File: src/rtl/mipi_cam_seq.sv
// MIPI CSI-2 camera bring-up / run-time sequencer.
// Power-up -> reset release -> register table streaming -> RX enable -> frame watchdog,
// with power-cycle retry and a sticky fault after MAX_RETRY failed attempts.
// Every timed state dwells exactly its parameter's cycle count (timer loaded with N-1),
// so cfg_valid first asserts PWR_WAIT_CYC + RST_WAIT_CYC + 1 clocks after the edge
// that samples start, and a watchdog fires exactly N clocks after its (re)load.
module mipi_cam_seq #(
  parameter int unsigned PWR_WAIT_CYC      = 500000,
  parameter int unsigned RST_WAIT_CYC      = 100000,
  parameter int unsigned NUM_REGS          = 64,
  parameter int unsigned CFG_TIMEOUT_CYC   = 50000,
  parameter int unsigned FRAME_TIMEOUT_CYC = 5000000,
  parameter int unsigned MAX_RETRY         = 3
) (
  input  logic        clk_50m,
  input  logic        rst_n,
  input  logic        start,
  input  logic        stop,
  output logic        sensor_pwdn,
  output logic        sensor_rst_n,
  output logic [7:0]  tbl_idx,
  input  logic [23:0] tbl_entry,
  output logic        cfg_valid,
  input  logic        cfg_ready,
  output logic [15:0] cfg_addr,
  output logic [7:0]  cfg_data,
  input  logic        cfg_done,
  input  logic        cfg_err,
  output logic        rx_enable,
  input  logic        frame_start,
  output logic        streaming,
  output logic        busy,
  output logic        fault,
  output logic [1:0]  retry_cnt,
  output logic [2:0]  state
);

  localparam int unsigned MAX_A    = (PWR_WAIT_CYC > RST_WAIT_CYC) ? PWR_WAIT_CYC : RST_WAIT_CYC;
  localparam int unsigned MAX_B    = (CFG_TIMEOUT_CYC > FRAME_TIMEOUT_CYC) ? CFG_TIMEOUT_CYC : FRAME_TIMEOUT_CYC;
  localparam int unsigned MAX_WAIT = (MAX_A > MAX_B) ? MAX_A : MAX_B;
  localparam int unsigned TW       = $clog2(MAX_WAIT) + 1;

  localparam logic [TW-1:0] PWR_LOAD   = TW'(PWR_WAIT_CYC - 1);
  localparam logic [TW-1:0] RST_LOAD   = TW'(RST_WAIT_CYC - 1);
  localparam logic [TW-1:0] CFG_LOAD   = TW'(CFG_TIMEOUT_CYC - 1);
  localparam logic [TW-1:0] FRAME_LOAD = TW'(FRAME_TIMEOUT_CYC - 1);
  localparam logic [1:0]    RETRY_LAST = 2'(MAX_RETRY - 1);
  localparam logic [1:0]    RETRY_SAT  = 2'(MAX_RETRY);
  localparam logic [7:0]    IDX_END    = 8'(NUM_REGS);

  typedef enum logic [2:0] {
    S_IDLE      = 3'd0,
    S_PWR_UP    = 3'd1,
    S_RST_REL   = 3'd2,
    S_CFG_ISSUE = 3'd3,
    S_CFG_WAIT  = 3'd4,
    S_RX_WAIT   = 3'd5,
    S_STREAM    = 3'd6,
    S_FAULT     = 3'd7
  } state_t;

  state_t        st;
  logic [TW-1:0] timer;
  logic          timer_zero;
  logic          tbl_end;
  logic          fail_evt;

  assign state = st;

  // Decode of end-of-table and the per-state failure conditions.
  always_comb begin
    timer_zero = (timer == '0);
    tbl_end    = (tbl_entry[23:8] == 16'hFFFF) || (tbl_idx == IDX_END);
    fail_evt   = 1'b0;
    case (st)
      // done+err together counts as a failure; done wins over a simultaneous timeout
      S_CFG_WAIT: fail_evt = cfg_err || (!cfg_done && timer_zero);
      S_RX_WAIT:  fail_evt = !frame_start && timer_zero;
      S_STREAM:   fail_evt = !frame_start && timer_zero;
      default:    fail_evt = 1'b0;
    endcase
  end

  // Sequencer FSM with registered outputs and the shared wait/watchdog timer.
  always_ff @(posedge clk_50m or negedge rst_n) begin
    if (!rst_n) begin
      st           <= S_IDLE;
      sensor_pwdn  <= 1'b1;
      sensor_rst_n <= 1'b0;
      rx_enable    <= 1'b0;
      cfg_valid    <= 1'b0;
      cfg_addr     <= '0;
      cfg_data     <= '0;
      tbl_idx      <= '0;
      streaming    <= 1'b0;
      busy         <= 1'b0;
      fault        <= 1'b0;
      retry_cnt    <= '0;
      timer        <= '0;
    end else if (stop) begin
      st           <= S_IDLE;
      sensor_pwdn  <= 1'b1;
      sensor_rst_n <= 1'b0;
      rx_enable    <= 1'b0;
      cfg_valid    <= 1'b0;
      tbl_idx      <= '0;
      streaming    <= 1'b0;
      busy         <= 1'b0;
      fault        <= 1'b0;
      retry_cnt    <= '0;
      timer        <= '0;
    end else if (fail_evt) begin
      // failure: either latch the fault or power-cycle with a one-cycle pwdn pulse
      sensor_rst_n <= 1'b0;
      rx_enable    <= 1'b0;
      cfg_valid    <= 1'b0;
      tbl_idx      <= '0;
      streaming    <= 1'b0;
      sensor_pwdn  <= 1'b1;
      if (retry_cnt == RETRY_LAST) begin
        st        <= S_FAULT;
        retry_cnt <= RETRY_SAT;
        fault     <= 1'b1;
        busy      <= 1'b0;
        timer     <= '0;
      end else begin
        st        <= S_PWR_UP;
        retry_cnt <= retry_cnt + 2'd1;
        busy      <= 1'b1;
        timer     <= PWR_LOAD;
      end
    end else begin
      case (st)
        S_IDLE, S_FAULT: begin
          if (start) begin
            st           <= S_PWR_UP;
            sensor_pwdn  <= 1'b0;
            sensor_rst_n <= 1'b0;
            rx_enable    <= 1'b0;
            tbl_idx      <= '0;
            busy         <= 1'b1;
            fault        <= 1'b0;
            retry_cnt    <= '0;
            timer        <= PWR_LOAD;
          end
        end
        S_PWR_UP: begin
          sensor_pwdn <= 1'b0;
          if (timer_zero) begin
            st           <= S_RST_REL;
            sensor_rst_n <= 1'b1;
            timer        <= RST_LOAD;
          end else begin
            timer <= timer - 1'b1;
          end
        end
        S_RST_REL: begin
          if (timer_zero) begin
            st      <= S_CFG_ISSUE;
            tbl_idx <= '0;
          end else begin
            timer <= timer - 1'b1;
          end
        end
        S_CFG_ISSUE: begin
          if (!cfg_valid) begin
            if (tbl_end) begin
              st        <= S_RX_WAIT;
              rx_enable <= 1'b1;
              timer     <= FRAME_LOAD;
            end else begin
              cfg_addr  <= tbl_entry[23:8];
              cfg_data  <= tbl_entry[7:0];
              cfg_valid <= 1'b1;
            end
          end else if (cfg_ready) begin
            cfg_valid <= 1'b0;
            st        <= S_CFG_WAIT;
            timer     <= CFG_LOAD;
          end
        end
        S_CFG_WAIT: begin
          if (cfg_done) begin
            st      <= S_CFG_ISSUE;
            tbl_idx <= tbl_idx + 8'd1;
          end else begin
            timer <= timer - 1'b1;
          end
        end
        S_RX_WAIT: begin
          if (frame_start) begin
            st        <= S_STREAM;
            streaming <= 1'b1;
            busy      <= 1'b0;
            timer     <= FRAME_LOAD;
          end else begin
            timer <= timer - 1'b1;
          end
        end
        S_STREAM: begin
          if (frame_start) begin
            timer <= FRAME_LOAD;
          end else begin
            timer <= timer - 1'b1;
          end
        end
        default: st <= S_IDLE;
      endcase
    end
  end

endmodule

File: config.mk
export PLATFORM = ihp-sg13g2
export DESIGN_NAME = mipi_cam_seq
export DESIGN_NICKNAME = d
export VERILOG_FILES = /design/src/rtl/mipi_cam_seq.sv
export SDC_FILE = /design/constraint.sdc
export NUM_CORES = 1
export LEC_CHECK = 0
export ABC_AREA = 1
export ABC_CLOCK_PERIOD_IN_PS = 1700
export BUFFER_PORTS_ARGS = -buffer_cell sg13g2_buf_2
export CORE_ASPECT_RATIO = 0.8
export CORE_MARGIN = 25
export CORE_UTILIZATION = 50
export DETAILED_ROUTE_END_ITERATION = 12
export PLACE_DENSITY = 0.88
export REMOVE_ABC_BUFFERS = 1
export SLEW_MARGIN = 30
export SYNTH_ARGS = -nofsm -noshare
export SYNTH_HDL_FRONTEND = slang
export SYNTH_SLANG_ARGS = --single-unit
File: constraint.sdc
create_clock -name clk_50m -period 1.7 [get_ports clk_50m]
set_input_delay 0.17 -clock clk_50m [delete_from_list [all_inputs] [get_ports clk_50m]]
set_output_delay 0.17 -clock clk_50m [all_outputs]
set_load 0.005 [all_outputs]
## Word level (Yosys, flattened, before mapping)

Cells that the tools add are included.

- RAM bits: 0
- Memories: 0
- Bits in read-only memories: 0
- Bits in latches: 0
- Bits of input ports: 32
- Register bits after elaboration: 68

- Equal/unequal tests: 22
- Add/sub/neg operators: 3
- Div/mod/pow operators: 0
- Bitwise gates (word level): 4
- Shift operators: 0
- Reduce and logical (&&, ||, !) cells: 31
- Mux-type cells: 69
- Order comparisons: 0
- $mul: 0

Operators by type and width:

| kind | count |
|---|---|
| $mux 24 | 10 |
| $pmux 24 s6 | 1 |
| $mux 8 | 5 |
| $ne 4x4->1 const B | 9 |
| $mux 3 | 11 |
| $mux 1 | 29 |
| $logic_not 24->1 | 1 |
| $pmux 8 s3 | 1 |
| $sub 24x1->24 const B | 1 |
| $mux 19 | 1 |
| $pmux 3 s6 | 1 |
| $eq 16x16->1 const B | 1 |
| $reduce_bool 3->1 | 5 |
| $eq 3x3->1 const B | 4 |
| $reduce_bool 4->1 | 3 |
| $mux 2 | 5 |
| $ne 5x5->1 const B | 2 |
| $pmux 1 s2 | 5 |
| $reduce_and 5->1 | 2 |
| $reduce_and 3->1 | 3 |
| $add 8x1->8 const B | 1 |
| $eq 8x7->1 const B | 1 |
| $reduce_and 4->1 | 2 |
| $reduce_and 8->1 | 1 |
| other kinds (14) | 24 |

## Longest topological paths before layout

Gate-level depths: netlist (run 1).

- Word-level depth: 7
- Mapped depth: 18

## Least setup slack after synthesis (run 1)

No wires, ideal clock.

- Path type: register to register
- From: reg timer[0]
- To: reg timer[21]
- Path slack: -0.033 ns
- Arrival: 1.606 ns
- Period minus slack after synthesis: 1.733 ns
- Path buffers: 3
- Stages on the path, launching flop included: 15
- Cells stage by stage: dfrbpq_1 nor2_2 nand4_1 nor3_2 nand3_1 nor3_2 nand3_1 nand3_1 buf_4 nor2_1 nor2b_2 buf_8 buf_4 nand3_1 o21ai_1

- Cells in the longest elaborated chain, start to end: 6
- Elaborated cells between the ends (all ways): 19
- Those cells by class: add/sub: 1; eq/ne: 5; mux: 8; reduce/logical: 5

RTL lines:

| what | RTL line | source |
|---|---|---|
| start, declared | 63 | `logic [TW-1:0] timer;` |
| start signal, assigned | 154 | `timer <= timer - 1'b1;` |
| start signal, assigned | 162 | `timer <= timer - 1'b1;` |
| start signal, assigned | 187 | `timer <= timer - 1'b1;` |
| parallel branches: the longest is 6 deep, another holds $sub 24x1->24 | n/a |  |

Several ways; the timed one is not identified. The select of a mux whose other input is x is not followed.
A chain may end at the register's enable or synchronous reset.

## Worst setup path in the final report (run 1)

- From: reg timer[0]
- To: reg timer[13]

Same word-level chain as after synthesis.

==> results of run 1 <==
[flip-flops by register name (all words and copies together), names as in the netlist]
| name | flops |
|---|---|
| timer | 24 |
| cfg_addr | 16 |
| cfg_data | 8 |
| tbl_idx | 8 |
| state | 3 |
| retry_cnt | 2 |
| busy | 1 |
| cfg_valid | 1 |
| fault | 1 |
| rx_enable | 1 |
| sensor_pwdn | 1 |
| sensor_rst_n | 1 |
| streaming | 1 |
[logic make-up (layout without fill, tap and decap cells)]
logic type	after synthesis	count (layout)	share of synthesized area
xor+xnor	12	12	0.0254
flops	68	68	0.485
buf+inv	67	241	0.0666
mux	24	24	0.0635
simple gates	225	225	0.272
compound gates	64	64	0.0872
[cell type report]
type,instances,area [sq um]
Clock inverter,12,65.3
Multi-Input combinational cell,325,3250
Fill cell,609,4440
Clock buffer,17,392
Timing Repair Buffer,159,1490
Inverter,53,307
Sequential cell,68,3340
[report_power, final]
| group | total (mW) | internal [mW] | switching, mW |
|---|---|---|---|
| registers | 3.19 | 2.92 | 0.264 |
| clock network | 1.21 | 0.730 | 0.481 |
| logic | 2.02 | 0.942 | 1.08 |
| total | 6.42 | 4.60 | 1.83 |
[worst max-delay path: stages (launching register included)]
cell	delay, ns
dfrbpq_2	0.19
nor2_2	0.07
nand4_1	0.11
buf_2	0.12
nor3_2	0.09
nand3_1	0.16
nor3_2	0.17
nand3_1	0.17
nand3_1	0.12
buf_2	0.15
buf_1	0.14
nor3_1	0.07
nor2_2	0.09
a21oi_2	0.07
[cells in the final DEF (no fill, tap or decap), types with 2 or more instances in the layout]
master    instances
nand3b_1          4
a21o_1            2
xnor2_1          11
nor4_2            2
a21oi_1          27
dfrbpq_1         61
nand4_1           7
buf_2            82
and2_1            2
dfrbpq_2          7
nor4_1            3
nor2b_2           2
nor2b_1           4
nand2b_1          8
buf_4             4
buf_8            23
mux2_1           24
nand2_1          59
nand2_2          13
a21oi_2           9
nor3_2            5
inv_2             7
nor2_2           14
nor2_1           53
buf_1            65
nand3_1          31
inv_1            57
o21ai_1          23
a22oi_1           3
nor3_1           17
[final timing paths]
check | startpoint | to | slack, ns | cells past startpoint
max | timer[0] | timer[13] | -0.16 | 13
min | tbl_entry[2] | cfg_data[2] | 0.03 | 2
min reg2reg | sensor_rst_n | sensor_rst_n | 0.30 | 2
max reg2reg | timer[0] | timer[13] | -0.16 | 13
max in group asynchronous | rst_n | state[1] | 1.09 | 3
min in group asynchronous | rst_n | cfg_addr[13] | 0.06 | 1
[layer usage]
| metal | share of wire | wire (um) |
|---|---|---|
| Metal2 | 0.53 | 9150 |
| Metal3 | 0.37 | 6460 |
| Metal4 | 0.093 | 1610 |
| Metal5 | 0.0061 | 105 |
[what timing repair did]
action | 4_1_cts | 5_1_grt
pin swaps | 14 | 12
resized for setup | 31 | 36
gates cloned | 0 | 0
hold buffers | 0 | 1
endpoints found under the hold margin | 0 | 1
setup buffers | 24 | 8
setup endpoints to repair | 41 | 42
==> flow_summary.toml, run 1 <==
[status]
status = "finished, violations left"
violations = "max-fanout violations, negative setup slack"

[grt]
use_metal3 = 0.112
grt_use_total = 0.0807
grt_overflow_total = 0
grt_max_degree = 17
grtUsagemetal4 = 0.00498
grt_pass1_wl_um = 26100
grt_pass1_vias = 3919
metal2_usage = 0.220
busiest_layer = "Metal2"
grt_antenna_before_repair = 0

[synth]
synth-main-ff-cell = "dfrbpq_1"
yosysMostFrequentCell = "nand2_1"
post_synth_num_cell_types = 30
yosysTopAreaCell = "dfrbpq_1"
seq_area_frac_synth = 0.485
synth_common_cells = "nand2_1 (71), dfrbpq_1 (68), nor2_1 (65)"
netlist.area_leader.share = 0.485
ys_top_cells_by_area = "dfrbpq_1 (49%), nand2_1 (7.5%), nor2_1 (6.9%), mux2_1 (6.3%), a21oi_1 (4.6%)"
syn_area_sq_um = 6860
syn_area_per_cell_sq_um = 14.9
syn_inst = 460
synth-seq-cells = 68
ys_warn_count = 1

[run]
maxCapViolCount = 0

[cells_and_area]
finalNetCount = 656
synthToLayoutAreaGrowth_pct = 28.8
diodes = 0
final_area_sq_um = 8840
finalCoreUtilization = 0.666
layout-drive-gt1-share = 0.270
stdcell_count = 634

[sta]
drv_fanout = 1
finalHoldViolations = 0
timing.hold.ws_ns = 0.0300
min_period_over_period = 1.09
rsz0062_at_grt = "yes"
setup_viol = 39
worst_slew_pin_slew_ns = 0.252
slew_violations = 0
setup_slack_ns = -0.160
fmax_ghz = 0.538
period_minus_slack_ns = 1.86
finalClockSkew_ns = 0.00683
slew_headroom = 0.900
tns_ns = -3.97

[clock_tree]
cts.sinks = 68
cts_root_buf = "buf_4"
cts_buffer_depth = 2
cts_tree = "built"
htree_levels = 4
clk_latency_ns = 0.34
path_clk_slew_ns = 0.03
cts_buffers = 17

[floorplan]
coreArea_sq_um = 13300
rows = 27
die_x_um = 181
die-area_sq_um = 28000
die_y_um = 155
io_pins = 76
taps = 0
start_util = 0.517

[placement]
dp_slack_ns = -0.0669
placed_cell_area_sq_um = 7850
gp_congestion = 0.500
port_buffers = 75
dpl.cell_count = 577
place.detailed.hpwl_um = 12500

[worst_setup_path]
cp-end-kind = "flip-flop"
cp.arrival_ns = 2.07
crit_fanout = 7
worstSetupPathType = "flip-flop to flip-flop"
start_kind = "flip-flop"
required_ns = 1.91

[drt]
wire_per_inst_um = 27.3
num_vias = 4021
ant_nets = 0
routed_via_density = 6.34
drc = 0
dr.pass1.iters = 4
drt_iter0_drc = 274
routed_wl_um = 17300

[min_path]
hp-class = "primary input to flip-flop"

[pwr]
total_power_mw = 6.42
p_per_area_nw_per_um2 = 727
cellLeakagePower_nw = 347
ir_worst_vdd_mv = 7.49
Note: power is estimated with default switching activity, not from simulation.
==> run 2: changes to the inputs <==
- SETUP_SLACK_MARGIN: default -> 0.02
==> run 2 against run 1 <==
The run still ends with max-fanout violations, negative setup slack unresolved. Setup slack better by 0.043 ns. Cell count up 1.6%. Sequential share of layout area down 1.5 points. Final area up 4.0%. Core utilization up 2.7 points. Total power up 3.5%. Maximum frequency up 2.4%. Routed wire length up 6.7%. First-iteration DRC count up 14%. Largest power group unchanged. Highest routed layer unchanged.
==> flow_summary.toml, run 2 (synthesis gave the netlist of run 1 again) <==
[clock_tree]
cts_buffer_depth = 2
path_clk_slew_ns = 0.03
cts_root_buf = "buf_4"
cts_tree = "built"
cts.sinks = 68
cts_buffers = 17
htree_levels = 4
clk_latency_ns = 0.34

[status]
violations = "max-fanout violations, negative setup slack"
status = "finished, violations left"

[grt]
grt_pass1_wl_um = 26400
grt_pass1_vias = 3909
grt_antenna_before_repair = 0
grt_overflow_total = 0
grt_use_total = 0.0817
busiest_layer = "Metal2"
metal2_usage = 0.225
grt_max_degree = 17
use_metal3 = 0.113
grtUsagemetal4 = 0.00354

[cells_and_area]
finalCoreUtilization = 0.693
seq_area_sq_um = 3340
top_register = "timer"
fill_cells = 568
finalNetCount = 666
final_area_sq_um = 9200
diodes = 0
final_common_cell = "buf_2"
synthToLayoutAreaGrowth_pct = 34.0
multi_input_area_sq_um = 3360
reg_top3 = "timer x24, cfg_addr x16"
largest_reg_flops = 24
final_cell_mix = "buf_2 (83), buf_1 (66), dfrbpq_1 (64), inv_1 (57), nor2_1 (48)"
layout-drive-gt1-share = 0.318

[placement]
placed_cell_area_sq_um = 7850
place.detailed.hpwl_um = 12500
port_buffers = 75
dp_slack_ns = -0.0669
gp_congestion = 0.500

[sta]
setup_slack_ns = -0.117
finalHoldViolations = 0
min_period_over_period = 1.07
worst_slew_pin_slew_ns = 0.250
period_minus_slack_ns = 1.82
finalClockSkew_ns = 0.00658
slew_violations = 0
timing.hold.ws_ns = 0.0284
fmax_ghz = 0.550
rsz0062_at_grt = "yes"
setup_viol = 37
slew_headroom = 0.900
drv_fanout = 1

[floorplan]
coreArea_sq_um = 13300
die_x_um = 181
rows = 27
start_util = 0.517
die-area_sq_um = 28000
taps = 0
die_y_um = 155
io_pins = 76

[worst_setup_path]
worst_path_max_delay_cell = "dfrbpq_2"
path_delay_family = "simple AND/OR/NAND/NOR gates"
worstSetupPathType = "flip-flop to flip-flop"
crit_path_cell_trace = "nor2_2 > nand4_1 > nor3_2 > nand3_1 > nor3_2 > buf_2 > nand2_2 > nor2b_1 > nor2_1 > nor2b_2 > buf_8 > inv_8 > nor2b_2 > buf_8 > a21oi_1"
cp-end-kind = "flip-flop"
start_kind = "flip-flop"
worst_path_largest_cell_delay_ns = 0.19
required_ns = 1.90
cp.arrival_ns = 2.02
crit_buf_inv = 4
crit_fanout = 7

[drt]
wire_per_inst_um = 28.7
routed_wl_um = 18500
ant_nets = 0
drt_iter0_drc = 311
dr.pass1.iters = 4
num_vias = 4204
drc = 0
routed_via_density = 6.53

[pwr]
ir_worst_vdd_mv = 8.25
cellLeakagePower_nw = 337
total_power_mw = 6.65
p_per_area_nw_per_um2 = 723

[min_path]
hp-class = "primary input to flip-flop"

[run]
maxCapViolCount = 0
## run 2: area by class of cell
class / instances / area share
Inverter: 53 / 0.0345
Timing Repair Buffer: 169 / 0.187
Clock buffer: 17 / 0.0426
Multi-Input combinational cell: 325 / 0.366
Clock inverter: 12 / 0.00710
Sequential cell: 68 / 0.363
## run 2: through the flow
stage,TNS [ns],instances
6_report,-2.49,644
5_1_grt,-5.68,644
4_1_cts,-0.162,629
3_5_place_dp,-0.568,577
3_3_place_gp,0,576
2_1_floorplan,-14.14,446
## run 2: power breakdown
group	internal, mW	switching [mW]	total, mW
Clock	0.730	0.482	1.21
Combinational	1.06	1.19	2.25
Sequential	2.92	0.269	3.19
Total	4.71	1.94	6.65
## run 2: final timing paths
check | from | endpoint | slack [ns] | cells after the start
worst max-delay path | timer[0] | timer[0] | -0.12 | 15
worst min-delay path | tbl_entry[3] | cfg_data[3] | 0.03 | 2
worst max register to register | timer[0] | timer[0] | -0.12 | 15
worst min register to register | fault | fault | 0.29 | 2
max in group asynchronous | rst_n | state[1] | 1.09 | 3
min in group asynchronous | rst_n | cfg_addr[13] | 0.06 | 1
## run 2: repair_timing
| action | in CTS | in global routing |
|---|---|---|
| setup buffers | 24 | 22 |
| endpoints found under the setup margin | 44 | 48 |
| cloned | 0 | 0 |
| endpoints found under the hold margin | 0 | 1 |
| resized for setup | 53 | 58 |
| hold buffers | 0 | 1 |
| pin swaps | 19 | 25 |
## run 2: worst reg2reg max path: stages, from the launching register on
cell	delay, ns
dfrbpq_2	0.19
nor2_2	0.07
nand4_1	0.18
nor3_2	0.13
nand3_1	0.15
nor3_2	0.14
buf_2	0.12
nand2_2	0.07
nor2b_1	0.10
nor2_1	0.06
nor2b_2	0.11
buf_8	0.10
inv_8	0.03
nor2b_2	0.03
buf_8	0.09
a21oi_1	0.09
## run 2: layer usage
layer / routed length, um / vias to the layer above
Metal5: 5 / -
Metal4: 1700 / 2
Metal3: 6950 / 304
Metal2: 9830 / 1958
Metal1: - / 1940
